--- config.mk ---
export PLATFORM = asap7
export DESIGN_NAME = regfile_2r1w_flat
export DESIGN_NICKNAME = d
export VERILOG_FILES = /design/src/rtl/regfile_2r1w_if.sv /design/src/rtl/regfile_2r1w.sv /design/src/flat_wrapper.sv
export SDC_FILE = /design/constraint.sdc
export NUM_CORES = 2
export LEC_CHECK = 0
export ABC_AREA = 1
export CORE_ASPECT_RATIO = 1.1
export CORE_MARGIN = 0.5
export CORE_UTILIZATION = 50
export CORNER = TC
export CTS_CLUSTER_DIAMETER = 30
export DETAILED_ROUTE_END_ITERATION = 10
export DONT_BUFFER_PORTS = 1
export PLACE_DENSITY = 0.76
export SYNTH_ARGS = -nofsm -noshare
export SYNTH_HDL_FRONTEND = slang
export SYNTH_SLANG_ARGS = --single-unit
export TNS_END_PERCENT = 5
--- constraint.sdc ---
# times in ps, capacitances in fF
create_clock -name clk -period 510 [get_ports clk]
set_input_delay 25.5 -clock clk [delete_from_list [all_inputs] [get_ports clk]]
set_output_delay 25.5 -clock clk [all_outputs]
set_load 5 [all_outputs]
--- src/rtl/regfile_2r1w_if.sv ---
// rtl/regfile_2r1w_if.sv - read/write port bundle for the 2-read 1-write register file
interface regfile_2r1w_if #(
   parameter int DATA_WIDTH = 32,
   parameter int ADDR_WIDTH = 5
);
   logic [ADDR_WIDTH-1:0] rs1_addr;
   logic [ADDR_WIDTH-1:0] rs2_addr;
   logic [DATA_WIDTH-1:0] rs1_data;
   logic [DATA_WIDTH-1:0] rs2_data;
   logic                  wr_en;
   logic [ADDR_WIDTH-1:0] wr_addr;
   logic [DATA_WIDTH-1:0] wr_data;
   logic                  wr_busy;

   modport master (
      output rs1_addr, rs2_addr, wr_en, wr_addr, wr_data,
      input  rs1_data, rs2_data, wr_busy
   );

   modport slave (
      input  rs1_addr, rs2_addr, wr_en, wr_addr, wr_data,
      output rs1_data, rs2_data, wr_busy
   );
endinterface

--- src/rtl/regfile_2r1w.sv ---
// rtl/regfile_2r1w.sv - 2-read 1-write register file, x0 hardwired to zero, write-first bypass
module regfile_2r1w #(
   parameter int DATA_WIDTH = 32,
   parameter int ADDR_WIDTH = 5
) (
   input logic            clk,
   input logic            rst_n,
   regfile_2r1w_if.slave  rf
);
   localparam int NREG = 2 ** ADDR_WIDTH;

   logic [DATA_WIDTH-1:0] regs [NREG];
   logic                  busy_q;
   logic                  wr_accept;
   logic [DATA_WIDTH-1:0] rs1_q;
   logic [DATA_WIDTH-1:0] rs2_q;

   assign wr_accept = rf.wr_en && (rf.wr_addr != '0);

   // Entry 0 is cleared by reset and never written, so it stays zero.
   always_ff @(posedge clk or negedge rst_n) begin
      if (!rst_n) begin
         regs   <= '{default: '0};
         busy_q <= 1'b0;
      end else begin
         busy_q <= wr_accept;
         if (wr_accept) begin
            regs[rf.wr_addr] <= rf.wr_data;
         end
      end
   end

   // Reads see the in-flight write; bypass is suppressed while in reset.
   always_comb begin
      rs1_q = '0;
      if (rst_n && (rf.rs1_addr != '0)) begin
         rs1_q = (wr_accept && (rf.wr_addr == rf.rs1_addr)) ? rf.wr_data : regs[rf.rs1_addr];
      end
   end

   always_comb begin
      rs2_q = '0;
      if (rst_n && (rf.rs2_addr != '0)) begin
         rs2_q = (wr_accept && (rf.wr_addr == rf.rs2_addr)) ? rf.wr_data : regs[rf.rs2_addr];
      end
   end

   assign rf.rs1_data = rs1_q;
   assign rf.rs2_data = rs2_q;
   assign rf.wr_busy  = busy_q;
endmodule

--- src/flat_wrapper.sv ---
// flat-port wrapper written by rule: the top's interface ports become plain ports
module regfile_2r1w_flat 
#(
   parameter int DATA_WIDTH = 32,
   parameter int ADDR_WIDTH = 5
)
  (clk, rst_n, rf_rs1_addr, rf_rs2_addr, rf_wr_en, rf_wr_addr, rf_wr_data, rf_rs1_data, rf_rs2_data, rf_wr_busy);
  regfile_2r1w_if #(.DATA_WIDTH(DATA_WIDTH), .ADDR_WIDTH(ADDR_WIDTH)) rf_i ();
  input logic clk;
  input logic rst_n;
  input wire logic [$bits(rf_i.rs1_addr)-1:0] rf_rs1_addr;
  input wire logic [$bits(rf_i.rs2_addr)-1:0] rf_rs2_addr;
  input wire logic [$bits(rf_i.wr_en)-1:0] rf_wr_en;
  input wire logic [$bits(rf_i.wr_addr)-1:0] rf_wr_addr;
  input wire logic [$bits(rf_i.wr_data)-1:0] rf_wr_data;
  output wire logic [$bits(rf_i.rs1_data)-1:0] rf_rs1_data;
  output wire logic [$bits(rf_i.rs2_data)-1:0] rf_rs2_data;
  output wire logic [$bits(rf_i.wr_busy)-1:0] rf_wr_busy;
  assign rf_i.rs1_addr = rf_rs1_addr;
  assign rf_i.rs2_addr = rf_rs2_addr;
  assign rf_i.wr_en = rf_wr_en;
  assign rf_i.wr_addr = rf_wr_addr;
  assign rf_i.wr_data = rf_wr_data;
  assign rf_rs1_data = rf_i.rs1_data;
  assign rf_rs2_data = rf_i.rs2_data;
  assign rf_wr_busy = rf_i.wr_busy;
  regfile_2r1w #(.DATA_WIDTH(DATA_WIDTH), .ADDR_WIDTH(ADDR_WIDTH)) u_core (.clk(clk), .rst_n(rst_n), .rf(rf_i));
endmodule
Word level (Yosys, flattened, before mapping). Cells that the tools add are included.

Register bits after elaboration: 1025. Input bits: 50. Word-level logic and storage cells: 64. Output and inout port bits: 65.

Muxes and demuxes: 13. Order comparisons: 4. Bitwise logic cells: 3. Equality and inequality tests: 2. Reduce and logical (&&, ||, !) cells: 9.

Operators with widths (number): 1024-bit bitwise mux (1); 32-bit binary-select mux with 5-bit select (2); 32-bit 2-to-1 mux (9); 32-bit demux with 5-bit select (1); 6-bit greater-or-equal comparator, second input constant (3); 5-bit NOT with 6-bit output (3); 5-bit nonzero test (3); 5-bit == test (2); 1-bit logical AND (6); 6-bit by 1-bit < comparator with 1-bit output, second input constant (1).

Longest topological paths before layout.
Depth after elaboration: 6. Gate-level depth with buffers: 11. Gate-level depth less buffers: 8.

Worst setup path after synthesis. No wires, ideal clock.

Kind: input to output. Start: input rf_rs2_addr[1]. End: output rf_rs2_data[15]. Cell stages on the path: 10. Arrival: 252.5 ps. Path slack: 232.0 ps. Required time: 484.5 ps. Path buffers: 4. Cell sequence: BUFx2 BUFx3 BUFx3 BUFx3 OAI21x1 AOI21x1 NOR3x1 NAND2x1 NAND2x1 AOI21x1.

Cells in the longest elaborated chain, start to end: 6. Elaborated cells on any way between the ends: 10. Those cells by class: eq/ne: 1; mux: 5; bitwise: 1; reduce/logical: 3.

Ends and longest elaborated chain: from (decl) (RTL line flat_wrapper.sv:12) `input wire logic [$bits(rf_i.rs2_addr)-1:0] rf_rs2_addr;`; 5-bit NOT with 6-bit output (implied by the code) (RTL line regfile_2r1w.sv:44) `rs2_q = (wr_accept && (rf.wr_addr == rf.rs2_addr)) ? rf.wr_data : regs[rf.rs2_addr];`; 32-bit binary-select mux with 5-bit select (RTL line regfile_2r1w.sv:44); 32-bit 2-to-1 mux (implied by the code) (2 in series) (RTL line regfile_2r1w.sv:44); 32-bit 2-to-1 mux (RTL line regfile_2r1w.sv:44); 32-bit 2-to-1 mux (*) (RTL line regfile_2r1w.sv:43) `if (rst_n && (rf.rs2_addr != '0)) begin`; to (decl) (RTL line flat_wrapper.sv:17) `output wire logic [$bits(rf_i.rs2_data)-1:0] rf_rs2_data;`.

Mark *: on every way between the ends. The rest lies on a longest branch, timed or not. The select of a mux whose other input is x is not followed.

Final worst setup path.
Start: input rf_rs2_addr[1]. End: output rf_rs2_data[16].

Same word-level chain as after synthesis.

==> metrics <==
Cell Area, Synth=989 um2; total power=between 7 and 8 mW; H-tree depth=2; Synth async-reset ratio=1.00; CP max FO=162; CP Launch Type=primary input; Initial Utilization=0.503; drt initial violations=between 2k and 2.5k; Mapped Cells=between 7k and 8k; status=complete, but fails checks; Pleak=682 nW; Max-slew headroom=-0.191; M2 WL=approximately 8 mm; Req. time, crit path=between 400 and 500 ps; Residual DRC=0; Synth area leaders=DFFASRHQNx1 (38%), AO21x1 (14%), NOR2x1 (11%), AOI21x1 (8.7%), OAI21x1 (5.9%); violated checks=max-slew violations, negative setup slack; Worst setup EP type=primary output; MaxCap Viol Count=0; top-area cell type share of the netlist area=0.380; worst setup margin=-13.3 ps; Top FF cell, synth=DFFASRHQNx1; vias in the first global route=between 60k and 70k; top-count cell post-synth=AO21x1; Clock Skew=0 ps; min-delay worst type=primary input to asynchronous set/reset pin; critical path type=primary input to primary output; first-pass GRT wire length=between 40 and 50 mm; unrepaired setup endpoints after global routing=no; Diodes inserted=0; Critical Path Most Common Cell=AOI21x1; total track usage=0.178; clock sinks=about 1,000; VDD IR max=around 5600 uV; nets=between 8k and 9k; slowest library cell on the worst path=BUFx24; clock slew at reported path FFs=between 15 and 20 ps; Remaining Overflow, GRT=0; routed vias=between 70k and 80k; measured slew at the worst slew-check pin=between 300 and 400 ps; register area share after synthesis=0.380; CP arrival=498 ps; remaining antenna violation count=0; ratio of routed vias to standard cells=around 8.8; I/O Pins=115; Root Driver=BUFx16f; TritonCTS clock tree=done; endpoints failing setup=4; Die Y=between 40 and 50 um; number of distinct library cells after synthesis=36; final core utilization=0.539; Post-synth top cells=AO21x1 (1,639), NOR2x1 (1,201), DFFASRHQNx1 (993); Routability Congestion=0.599; power per cell area=a little over 7000 nW/um2; DIE WIDTH=roughly 43 um; largest net degree at the start of global routing=between 200 and 250; Final Cycle Share=1.03; die area=approximately 2100 um2; share of cells above drive strength 1=0.0932; Layout area overhead=7.19%; Synth Register Bits=993; total wire length=between 30 and 40 mm; Synth Area per Inst=between 0.1 and 0.15 um2; DRT Pass-1 Iters=4; CP Cell Sequence=BUFx24, INVx4, BUFx10, AOI21x1, OAI21x1, AOI21x1, OAI21x1, NAND2x1, NAND2x1, AOI21x1, BUFx6f; fmax=roughly 1900 MHz; CP peak stage delay=a little under 60 ps; clock latency on the worst-skew pair=96 ps; biggest area consumer among synthesized cells=DFFASRHQNx1; Final HPWL DP=17.4 mm; Hold Vio Cnt, Final=0; FP Rows=172; Slew Viols, Final=between 100 and 150; Core ar.=1970 um2; DR WL M3=about 15 mm; clk buf depth=3; Period minus WS final=approximately 520 ps; M4 WL=about 6.9 mm; Synth Warn #=1; # port buffers=0; WL/cell=~3.5 um; CTS Buf Count=between 50 and 60
sequential cells by signal (all words and copies together), names as in the netlist:
name	cells
u_core.rf.wr_busy	1
u_core.regs	992
final cells by class:
type / instances / area, um2
multi-input cells: 5343 / 522
inverters: 775 / 34.5
clock buffers: 80 / 27.8
flip-flops and latches: 993 / 376
well taps: 431 / 12.6
repair buffers: 373 / 42.0
fillers: 9799 / 905
clock inverters: 17 / 1.79
tie cells: 993 / 43.4
worst paths after layout:
path / start / endpoint / slack [ps] / depth (start not counted)
worst min register to register: u_core.regs[145]$_DFFE_PN0P_ / u_core.regs[145]$_DFFE_PN0P_ / 74 / 2
max in group asynchronous: rst_n / u_core.regs[287]$_DFFE_PN0P_ / 194 / 8
min in group clk: rf_wr_data[18] / u_core.regs[914]$_DFFE_PN0P_ / 14 / 3
worst min-delay path: rst_n / u_core.regs[811]$_DFFE_PN0P_ / 5 / 5
worst max register to register: u_core.regs[8]$_DFFE_PN0P_ / u_core.regs[8]$_DFFE_PN0P_ / 362 / 3
worst max-delay path: rf_rs2_addr[1] / rf_rs2_data[16] / -13 / 11
stage by stage:
stage / cells / hold WS, ps / TNS (ps) / area (um2) / setup slack, ps
2_1_floorplan: 8833 / 4.34 / 0 / 1030 / 232
3_3_place_gp: 8744 / 29.5 / 0 / 1020 / 33.6
3_5_place_dp: 8744 / 29.2 / 0 / 1020 / 66.7
4_1_cts: 9001 / 0.241 / 0 / 1060 / 66.9
5_1_grt: 9005 / 1.85 / 0 / 1060 / 2.43
6_report: 9005 / 5.49 / -34.8 / 1060 / -13.3
metal layers:
metal	vias to the layer above	track usage	part of all wire
M7	-	0.000854	0.00057
M6	8	0.00189	0.0025
M5	71	0.0431	0.040
M4	919	0.0780	0.22
M3	9107	0.359	0.48
M2	43200	0.392	0.26
M1	26100	-	-
layout by cell type (no fill, tap or decap), drive strengths merged, types with 19 or more instances in the layout:
master,synthesis,final
AO221,32,32
AOI22,58,58
INV,775,791
OR3,19,19
AND2,37,37
NOR2,1213,1213
OA21,214,214
AO21,1639,1639
NAND2,668,668
OA211,27,27
BUF,729,453
OAI22,25,25
TIEHI,1,993
AND3,90,90
OAI21,498,498
DFFASRHQN,993,993
AOI21,735,735
AOI211,22,22
NOR3,53,53
power by group:
| part | switching, mW | leakage (nW) | internal [mW] |
|---|---|---|---|
| clock | 0.869 | 46.4 | 1.23 |
| sequential | 0.448 | 174 | 2.67 |
| combinational | 1.34 | 461 | 1.05 |
| total | 2.66 | 682 | 4.95 |
what timing repair did:
action / CTS / global route
hold buffers: 160 / 0
setup buffers: 0 / 0
setup endpoints to repair: 0 / 2
endpoints found under the hold margin: 983 / 0
kinds of logic after synthesis:
family,after synthesis,synth area share
AOI/OAI and AO/OA,3250,0.336
xor gates and xnor gates,10,0.00162
buffers and inverters,1504,0.0920
DFF,993,0.380
other,1,0.0000442
and+or+nand+nor,2083,0.190
critical path, delay by kind of cell:
kind,cells,cell delay [ps]
simple gates,2,39
compound gates,5,126
buf+inv,4,154
No activity file was read; power rests on OpenSTA's default activity.
